--- src/rtl/wb_sched.sv ---
// wb_sched: register-file writeback sequencer for the multicycle datapath.
// Accepts one writeback command at a time from the main control unit. It waits
// until the selected source is valid (MDR after the load latency, Hi/Lo after
// the mult/div unit drops md_busy). It then drives the MemtoReg select and the
// write address, and pulses reg_write for one cycle.
//
// Ports:
//   clk         system clock, rising edge
//   reset       asynchronous, active-low reset
//   cmd_valid   writeback command present
//   cmd_ready   block can accept a command (IDLE only)
//   cmd_src     source code: 0 ALUOut, 1 MDR, 2 Hi, 3 Lo, 4 shift, 5 slt,
//               6 LUI imm, 7 const 227, 8 PC+4; 9..15 illegal
//   cmd_dst     destination register number
//   md_busy     mult/div unit still computing
//   flush       synchronous abort of the pending command
//   mem_to_reg  MemtoReg mux select (latched at acceptance)
//   wr_addr     register-bank write address (latched at acceptance)
//   reg_write   register-bank write enable, one-cycle pulse
//   wb_done     one-cycle pulse when a command retires (write or dst=0)
//   wb_err      one-cycle pulse on illegal source or mult/div timeout
module wb_sched #(
    parameter int unsigned LOAD_LAT   = 2,
    parameter int unsigned MD_TIMEOUT = 40
) (
    input  logic       clk,
    input  logic       reset,
    input  logic       cmd_valid,
    output logic       cmd_ready,
    input  logic [3:0] cmd_src,
    input  logic [4:0] cmd_dst,
    input  logic       md_busy,
    input  logic       flush,
    output logic [3:0] mem_to_reg,
    output logic [4:0] wr_addr,
    output logic       reg_write,
    output logic       wb_done,
    output logic       wb_err
);

    typedef enum logic [2:0] {
        IDLE,
        WAIT_MEM,
        WAIT_MD,
        WRITE,
        ERR
    } state_t;

    localparam logic [7:0] LOAD_INIT = 8'(LOAD_LAT - 1);
    localparam logic [7:0] MD_LAST   = 8'(MD_TIMEOUT - 1);

    state_t     state, state_nx;
    logic [7:0] cnt, cnt_nx;
    logic [3:0] m2r_nx;
    logic [4:0] addr_nx;

    always_comb begin
        state_nx = state;
        cnt_nx   = cnt;
        m2r_nx   = mem_to_reg;
        addr_nx  = wr_addr;
        case (state)
            IDLE: begin
                // flush in IDLE blocks acceptance for that edge
                if (cmd_valid && !flush) begin
                    m2r_nx  = cmd_src;
                    addr_nx = cmd_dst;
                    cnt_nx  = '0;
                    case (cmd_src)
                        4'd1: begin
                            state_nx = WAIT_MEM;
                            cnt_nx   = LOAD_INIT;
                        end
                        4'd2, 4'd3:
                            state_nx = WAIT_MD;
                        4'd0, 4'd4, 4'd5, 4'd6, 4'd7, 4'd8:
                            state_nx = WRITE;
                        default:
                            state_nx = ERR;
                    endcase
                end
            end
            WAIT_MEM: begin
                if (flush) begin
                    state_nx = IDLE;
                end else if (cnt == '0) begin
                    state_nx = WRITE;
                end else begin
                    cnt_nx = cnt - 8'd1;
                end
            end
            WAIT_MD: begin
                if (flush) begin
                    state_nx = IDLE;
                end else if (!md_busy) begin
                    state_nx = WRITE;
                end else if (cnt == MD_LAST) begin
                    state_nx = ERR;
                end else begin
                    cnt_nx = cnt + 8'd1;
                end
            end
            WRITE:   state_nx = IDLE;
            ERR:     state_nx = IDLE;
            default: state_nx = IDLE;
        endcase
    end

    // Outputs are registered from the next-state decode so each pulse lines up
    // with the cycle spent in the corresponding state.
    always_ff @(posedge clk or negedge reset) begin
        if (!reset) begin
            state      <= IDLE;
            cnt        <= '0;
            cmd_ready  <= 1'b1;
            mem_to_reg <= '0;
            wr_addr    <= '0;
            reg_write  <= 1'b0;
            wb_done    <= 1'b0;
            wb_err     <= 1'b0;
        end else begin
            state      <= state_nx;
            cnt        <= cnt_nx;
            cmd_ready  <= (state_nx == IDLE);
            mem_to_reg <= m2r_nx;
            wr_addr    <= addr_nx;
            reg_write  <= (state_nx == WRITE) && (addr_nx != '0);
            wb_done    <= (state_nx == WRITE);
            wb_err     <= (state_nx == ERR);
        end
    end

endmodule

--- config.mk ---
export PLATFORM = ihp-sg13g2
export DESIGN_NAME = wb_sched
export DESIGN_NICKNAME = d
export VERILOG_FILES = /design/src/rtl/wb_sched.sv
export SDC_FILE = /design/constraint.sdc
export NUM_CORES = 1
export LEC_CHECK = 0
export ABC_AREA = 1
export BUFFER_PORTS_ARGS = -buffer_cell sg13g2_buf_4
export CORE_AREA = 20 20 119 122
export CTS_CLUSTER_DIAMETER = 50
export CTS_CLUSTER_SIZE = 6
export DETAILED_ROUTE_END_ITERATION = 8
export DIE_AREA = 0 0 139 142
export SLEW_MARGIN = 20
export SYNTH_ARGS = -nofsm -noshare
export SYNTH_HDL_FRONTEND = slang
export SYNTH_SLANG_ARGS = --single-unit
export TNS_END_PERCENT = 10
--- constraint.sdc ---
create_clock -name clk -period 1.1 [get_ports clk]
set_input_delay 0.11 -clock clk [delete_from_list [all_inputs] [get_ports clk]]
set_output_delay 0.11 -clock clk [all_outputs]
set_load 0.03 [all_outputs]
* Word-level counts from Yosys, hierarchy flattened
Index checks and enable logic that the tools add are counted.
Word-level totals: bits in registers 24, bits in latches 0, memory bits (writable) 0, bits in read-only memories 0, bits of input ports 14, memories kept 0
Operators by class: add/sub/neg operators 2, $mul 0, div/mod/pow operators 0, magnitude comparators 0, equal/unequal tests 19, shift-type cells 0, multiplexer cells 18, bitwise operators 0, reductions and logical operators 13
Operator list (count):
- $mux 8 | 6
- $pmux 8 s3 | 1
- $mux 3 | 6
- $pmux 3 s3 | 2
- $eq 4x3->1 const B | 4
- $ne 2x2->1 const B | 6
- $mux 5 | 2
- $add 8x1->8 const B | 1
- $eq 4x2->1 const B | 2
- $eq 8x6->1 const B | 1
- $logic_not 8->1 | 1
- $sub 8x1->8 const B | 1
- $reduce_and 7->1 | 1
- $eq 3x2->1 const B | 2
- $logic_not 3->1 | 2
- $reduce_or 6->1 | 1
- $reduce_bool 5->1 | 1
- $eq 4x1->1 const B | 1
- $eq 4x4->1 const B | 1
- $logic_not 4->1 | 1
- $eq 3x1->1 const B | 1
- $eq 3x3->1 const B | 1
- $reduce_bool 3->1 | 1
- $logic_and 1x1->1 | 2
- 4 further kinds | 4

* Logic depth before layout (Yosys ltp)
Gate-level depths: netlist of run 1.
word-level depth 7, depth in mapped cells 12

* Worst setup path after synthesis of run 1
Ideal clock, no wire load.
path type register to register, start point register state[2], end point register cnt[7], arrival time 1.082 ns, data required time 0.980 ns, slack -0.102 ns, cell stages (with the launch flop) 13, buffers on the path 1, clock period less this slack 1.202 ns, path through dfrbpq_1 > nor2_2 > nand2_2 > buf_4 > nor2_2 > nor2_2 > nand4_1 > nand2_2 > nand3_1 > nand2_1 > nand2_1 > nand3_1 > nand2_1
On the way: longest elaborated chain between the ends 3
Ends and longest elaborated chain:
- from (decl) | RTL line 52 | state_t state, state_nx;
- from (signal assigned) | RTL line 122 | state <= state_nx;
- $eq 3x2->1, or another cell as far along | RTL line 62 | case (state)
- $ne 2x2->1 (no line) or $reduce_bool 3->1 (tied branches)
- $reduce_and 7->1 (no line)
- to (signal assigned) | RTL line 123 | cnt <= cnt_nx;
- to (decl) | RTL line 53 | logic [7:0] cnt, cnt_nx;
Several ways; a longest one is shown, not always the timed one. A chain may end at the register's enable or synchronous reset.

* Worst setup path in the final report of run 1
start point register state[0], end point register cnt[5]
The elaborated chain is that of the path after synthesis.

==> results of run 1 <==
-- what timing repair did --
action / CTS / global route
hold endpoints to repair: 0 / 0
setup buffers: 4 / 1
gates resized for setup: 4 / 4
endpoints found under the setup margin: 12 / 11
pin swaps: 6 / 2
-- path summary, 6_finish.rpt --
| check | end | slack, ps | from | depth (start not counted) |
|---|---|---|---|---|
| max in group asynchronous | mem_to_reg[1] | 690 | reset | 2 |
| worst min-delay path | mem_to_reg[2] | 120 | reset | 1 |
| worst max register to register | cnt[5] | -60 | state[0] | 10 |
| worst min register to register | mem_to_reg[0] | 300 | mem_to_reg[0] | 2 |
| worst max-delay path | cnt[5] | -60 | state[0] | 10 |
| min in group clk | mem_to_reg[3] | 120 | cmd_src[3] | 3 |
-- cells in the mapped netlist (all sizes together) --
| cell | instances |
|---|---|
| and2 | 1 |
| inv | 27 |
| buf | 2 |
| a221oi | 1 |
| xnor2 | 6 |
| o21ai | 18 |
| nor3 | 2 |
| a21oi | 8 |
| nand4 | 2 |
| nor4 | 4 |
| mux2 | 3 |
| nor2 | 14 |
| nor2b | 3 |
| and3 | 1 |
| nand3b | 1 |
| nand2b | 5 |
| dfrbpq | 23 |
| nand2 | 37 |
| nand3 | 8 |
-- metal layers --
layer   vias to the layer above  share of wire [%]
Metal1                      704                  -
Metal2                      542                 54
Metal3                       14                 44
Metal4                        0                1.7
Metal5                        -                  0
-- worst max-delay path, delay by kind of cell (launching register included) --
family                 cells  cell delay (ps)
DFF                        1              190
buffers and inverters      3              200
AOI/OAI and AO/OA          1              100
and+or+nand+nor            6              560
-- kinds of logic (layout without fill, tap and decap cells) --
family | Yosys count | count (layout) | share of synthesized area (%)
multiplexers | 3 | 3 | 2.29
buffers and inverters | 29 | 104 | 7.56
AO/OA/AOI/OAI | 27 | 27 | 10.8
flip-flops | 23 | 23 | 47.4
AND/OR/NAND/NOR | 78 | 78 | 28.3
XOR/XNOR | 6 | 6 | 3.66
-- power by group through the flow --
| stage | Clock [mW] | Combinational (mW) | Sequential (mW) |
|---|---|---|---|
| floorplan | 0 | 0.976 | 1.85 |
| global placement | 0 | 1.82 | 1.68 |
| detailed placement | 0 | 1.84 | 1.69 |
| CTS | 0.390 | 1.91 | 1.67 |
| global route | 0.415 | 2.12 | 1.70 |
| finish | 0.369 | 1.91 | 1.67 |
-- final cells by class --
class	count	area (um2)	share of cell area, %
inverter	27	156	4.84
multi-input combinational	114	1130	35.0
timing repair buffer	69	720	22.3
sequential	23	1130	35.0
clock buffer	7	87.1	2.70
clock inverter	1	5.44	0.169
==> summary.md, run 1 <==
| Metric | Value |
|---|---|
| Net Sw Frac | `34.2%` |
| Metal4 layer wire length in the routed design | `around 84 um` |
| Post-placement setup slack | `-73.7 ps` |
| Number of fill cells | `between 600 and 700` |
| Final global-route overflow total | `0` |
| Layout cell share with drive strength beyond 1 | `26.1%` |
| Worst slew margin | `about nine tenths` |
| Global route hottest layer | `Metal2` |
| Data required time of the worst path | `between 1000 and 1500 ps` |
| Critical setup path kind | `reg -> reg` |
| Maximum operating frequency | `around 860 MHz` |
| # DRC | `0` |
| Inst Count DP | `228` |
| Synth warnings | `1` |
| Fraction of post-synthesis cell area in the top cell type by area | `between 40% and 50%` |
| Final Cycle Share | `105%` |
| Chain of cells forming the critical path | `buf_1, buf_1, nand3_1, inv_1, nand2_1, nand3_1, nand2_2, nor2_2, nand2_1, o21ai_1` |
| Global routing Metal2 resource utilization | `9.06%` |
| Num Clock Sinks | `23` |
| CTS Root Buffer Type | `sg13g2_buf_4` |
| Most common library cell in the layout ignoring fill and taps | `sg13g2_buf_1` |
| Max-fanout violation count | `0` |
| P_int | `2.60 mW` |
| Switching power | `about 1.4 mW` |
| Metal2 routed wirelength after detailed routing | `between 2 and 3 mm` |
| Number of nets still failing antenna checks after routing | `0` |
| Worst endpoint data arrival time | `~1200 ps` |
| Die width | `about 140 um` |
| Peak fanout along the critical path | `5` |
| Cell area power density | `roughly 1200 mW/mm2` |
| Worst min-delay path category | `in -> async` |
| Half-perimeter wire length after placement | `between 4 and 5 mm` |
| Number of levels in the clock H-tree | `2` |
| Metal3 routing resource usage after global routing | `5.60%` |
| Number of optimization iterations in the first detailed-route pass | `4` |
| Final Max Slew Viols | `0` |
| Violated checks | `setup timing` |
| Largest area contributor in the synthesized netlist | `sg13g2_dfrbpq_1` |
| Outcome | `complete, but fails checks` |
| Pin count of the biggest net entering global routing | `9` |
| Fin util | `33.4%` |
| Power share of the combinational group | `48.4%` |
| Number of buffers added to fix hold violations after cts | `0` |
| Die area | `0.0197 mm2` |
| Sequential fraction of the synthesis area | `47.4%` |
| CTS tree | `done` |
| Clock period minus worst slack | `around 1200 ps` |
| Count of max-cap constraint violations | `0` |
| # setup viols final | `7` |
| Gpl congestion | `roughly 0.49` |
| Net Count, Synth | `180` |
| Clock group share of total power | `about a tenth` |
| Number of antenna violations at the first check in global routing | `0` |
| Count of non-filler cells in the finished layout | `241` |
| Wire length on Metal3 | `2.12 mm` |
| Static leakage power | `a little over 400 nW` |
| Clock buffer depth | `2` |
| Maximum cell stage delay along the critical path | `approximately 190 ps` |
| Global-route wire length before repair | `just under 8 mm` |
| Number of antenna repair diodes | `0` |
| Metal4 Track Usage GR | `0%` |
| Total negative slack | `-243 ps` |
| CTS clock-pin slew for the worst setup and hold paths | `around 50 ps` |
| Number of well-tap cells placed | `0` |
| Area added between synthesis and finish | `35.7%` |
| Number of global-route vias before repair | `1323` |
| Count of pins on the block boundary | `27` |
| Maximum clock skew at final layout | `5.95 ps` |
| Critical Path Start Type | `flop` |
| Sequential power share | `between 40% and 50%` |
| Area of all placed cells without fillers | `roughly 0.0032 mm2` |
| Cell Area, Synth | `~0.0024 mm2` |
| Sort of element at the end of the critical path | `flop` |
| Via count | `roughly 1300` |
| Final wirelength | `a little under 5 mm` |
| Endpoints failing hold | `0` |
| Average via count per standard cell | `roughly 5.2` |
| Number of flip-flops in the largest register | `8` |
| Initial DRC Count | `94` |
| Row Count | `26` |
| Critical-path cell with the highest stage delay | `sg13g2_dfrbpq_1` |
| Mean post-synth cell area | `~14 um2` |
| Per-cell routed wire length | `about 20 um` |
| Number of distinct library cells after synthesis | `25` |
| # port buffers | `26` |
| Area after DPL | `about 0.0030 mm2` |
| Post-layout total power | `~4 mW` |
| Placeable core region | `just under 0.01 mm2` |
| Effective utilization at floorplan | `24.6%` |
| Later-pin clock latency in the skew report | `between 150 and 200 ps` |
| Final nets | `roughly 250` |
| Final worst-path setup slack | `-57.6 ps` |
| Transition time at the pin with the least slew margin | `~220 ps` |
| IR Drop Worst-Case VDD | `11.5 mV` |
| All-Layer GR Usage | `3.55%` |
| Number of CTS-inserted buffers | `5` |
| Final hold slack | `122 ps` |
| Most frequent cells in the layout | `sg13g2_buf_1 (39), sg13g2_buf_4 (32), sg13g2_nand2_1 (28)` |
| Die Span Y | `142 um` |
| Flip-flop and latch count after synthesis | `23` |
| RSZ-0062 raised after global routing | `yes` |
| Mapped Cells | `166` |
| Top area cells in the synthesized netlist | `sg13g2_dfrbpq_1 (47%), sg13g2_nand2_1 (9.2%), sg13g2_o21ai_1 (6.9%), sg13g2_inv_1 (5.5%), sg13g2_xnor2_1 (3.7%)` |
Note: power is estimated with default switching activity, not from simulation.
==> run 2: changes to the inputs <==
--- a/config.mk
+++ b/config.mk
@@ -8,10 +8,12 @@
 export ABC_AREA = 1
 export BUFFER_PORTS_ARGS = -buffer_cell sg13g2_buf_4
 export CORE_AREA = 20 20 119 122
+export CTS_BUF_LIST = sg13g2_buf_16
 export CTS_CLUSTER_DIAMETER = 50
 export CTS_CLUSTER_SIZE = 6
 export DETAILED_ROUTE_END_ITERATION = 8
 export DIE_AREA = 0 0 139 142
+export SETUP_SLACK_MARGIN = 0.5
 export SLEW_MARGIN = 20
 export SYNTH_ARGS = -nofsm -noshare
 export SYNTH_HDL_FRONTEND = slang
==> constraint.sdc (replaced) <==
create_clock -name clk -period 1.1 [get_ports clk]
set_input_delay 0.11 -clock clk [delete_from_list [all_inputs] [get_ports clk]]
set_output_delay 0.11 -clock clk [all_outputs]
set_load 0.05 [all_outputs]
==> run 2 against run 1 <==
Against the previous run: die area unchanged; the run still ends with setup timing unresolved; utilization grew 2.4 points; via count is 4.0% higher; total power up 23%; fmax fell by 4.9%; first-iteration DRC count shrank 52%.
==> summary.md, run 2 (synthesis results as in run 1) <==
| Metric | Value |
|---|---|
| Via count | `1310` |
| Cell area power density | `around 1400 mW/mm2` |
| Num Clock Sinks | `23` |
| # port buffers | `26` |
| Worst path bufs/invs | `6` |
| Most used cell along the critical path | `sg13g2_buf_1` |
| Violated checks | `setup timing` |
| Data required time of the worst path | `about 1100 ps` |
| Clock period minus worst slack | `between 1000 and 1500 ps` |
| Placeable core region | `between 0.009 and 0.01 mm2` |
| CTS tree | `done` |
| Maximum cell stage delay along the critical path | `between 150 and 200 ps` |
| IR Drop Worst-Case VDD | `between 9 and 10 mV` |
| Fin util | `35.8%` |
| Peak fanout along the critical path | `4` |
| Count of max-cap constraint violations | `0` |
| CTS Root Buffer Type | `sg13g2_buf_16` |
| Transition time at the pin with the least slew margin | `around 190 ps` |
| RSZ-0062 raised after global routing | `yes` |
| Half-perimeter wire length after placement | `around 3.8 mm` |
| Area added between synthesis and finish | `45.6%` |
| Max-fanout violation count | `0` |
| Maximum clock skew at final layout | `1.78 ps` |
| Gpl congestion | `approximately 0.49` |
| Die Span Y | `about 140 um` |
| Endpoints failing hold | `0` |
| Pin count of the biggest net entering global routing | `9` |
| Critical setup path kind | `reg -> reg` |
| Number of global-route vias before repair | `between 1000 and 1500` |
| Number of well-tap cells placed | `0` |
| Worst min-delay path category | `in -> async` |
| Wire length on Metal3 | `just over 2 mm` |
| Count of non-filler cells in the finished layout | `between 200 and 300` |
| Metal4 layer wire length in the routed design | `83 um` |
| Critical Path Start Type | `flop` |
| Outcome | `complete, but fails checks` |
| Final wirelength | `~4.9 mm` |
| Count of pins on the block boundary | `27` |
| Final nets | `roughly 260` |
| Metal3 routing resource usage after global routing | `under 10%` |
| Number of levels in the clock H-tree | `2` |
| Number of fill cells | `639` |
| Per-cell routed wire length | `between 15 and 20 um` |
| Global route hottest layer | `Metal2` |
| Final Cycle Share | `111%` |
| Inst Count DP | `227` |
| Worst endpoint data arrival time | `approximately 1200 ps` |
| Number of CTS-inserted buffers | `5` |
| Area of all placed cells without fillers | `about 0.0035 mm2` |
| Final global-route overflow total | `0` |
| # DRC | `0` |
| Worst slew margin | `around 93%` |
| Effective utilization at floorplan | `about a quarter` |
| Number of antenna violations at the first check in global routing | `0` |
| # setup viols final | `8` |
| Metal4 Track Usage GR | `0%` |
| Sort of element at the end of the critical path | `flop` |
| CTS clock-pin slew for the worst setup and hold paths | `20 ps` |
| Die area | `between 0.015 and 0.02 mm2` |
| Critical-path cell with the highest stage delay | `sg13g2_dfrbpq_1` |
| Clock buffer depth | `2` |
| Metal2 routed wirelength after detailed routing | `about 2.8 mm` |
| Most common library cell in the layout ignoring fill and taps | `sg13g2_buf_1` |
| Number of optimization iterations in the first detailed-route pass | `4` |
| Most frequent cells in the layout | `sg13g2_buf_1 (44), sg13g2_inv_1 (26), sg13g2_nand2_1 (26), sg13g2_buf_4 (26), sg13g2_dfrbpq_1 (21)` |
| Layout cell share with drive strength beyond 1 | `a little over a quarter` |
| Final Max Slew Viols | `0` |
| Number of flip-flops in the largest register | `8` |
| Area after DPL | `0.00304 mm2` |
| Number of buffers added to fix hold violations after cts | `0` |
| All-Layer GR Usage | `under 10%` |
| Global-route wire length before repair | `~7.7 mm` |
| Row Count | `26` |
| Die width | `about 140 um` |
| Total negative slack | `-370 ps` |
| Post-layout total power | `about 4.9 mW` |
| Average via count per standard cell | `5.24` |
| Final hold slack | `roughly 180 ps` |
| Maximum operating frequency | `between 800 and 900 MHz` |
| Number of nets still failing antenna checks after routing | `0` |
| Final worst-path setup slack | `-117 ps` |
| Cell class contributing the biggest share of worst-path delay | `buffers and inverters` |
| Flop-to-flop setup slack | `-120 ps` |
| Global routing Metal2 resource utilization | `a little under a tenth` |
| Static leakage power | `roughly 410 nW` |
| Chain of cells forming the critical path | `nor2_2, nand3_1, buf_1, buf_1, buf_1, buf_1, buf_1, buf_1, nor2b_1, xnor2_1, o21ai_1` |
| Post-placement setup slack | `-45.5 ps` |
| Initial DRC Count | `45` |
| Number of antenna repair diodes | `0` |
| Later-pin clock latency in the skew report | `approximately 130 ps` |
[run 2: cell type report]
cell class / count / area, um2 / share of cell area (%)
Sequential cell: 23 / 1130 / 32.7
Multi-Input combinational cell: 114 / 1120 / 32.3
Timing Repair Buffer: 78 / 813 / 23.5
Clock buffer: 5 / 227 / 6.55
Inverter: 27 / 158 / 4.56
Clock inverter: 3 / 16.3 / 0.472
[run 2: path summary, 6_finish.rpt]
path / cells after the start / end / from
max: 11 / cnt[1] / state[0]
min: 1 / cmd_ready / reset
max reg2reg: 11 / cnt[1] / state[0]
min reg2reg: 2 / mem_to_reg[2] / mem_to_reg[2]
max in group asynchronous: 2 / mem_to_reg[1] / reset
min in group clk: 2 / mem_to_reg[1] / cmd_src[1]
[run 2: per-layer routing]
layer   part of all wire [%]  up-vias
Metal4                   1.7        0
Metal3                    41       22
Metal1                     -      724
Metal2                    57      564
Metal5                     0        -
[run 2: timing repair]
action	CTS	global route
gates resized for setup	14	3
pin swaps	13	10
setup endpoints to repair	24	24
setup buffers	12	3
[run 2: where the power goes]
group | switching, mW | total (mW) | internal, mW
logic | 1.28 | 2.23 | 0.954
registers | 0.113 | 1.69 | 1.57
clock network | 0.264 | 0.934 | 0.670
total | 1.66 | 4.85 | 3.20
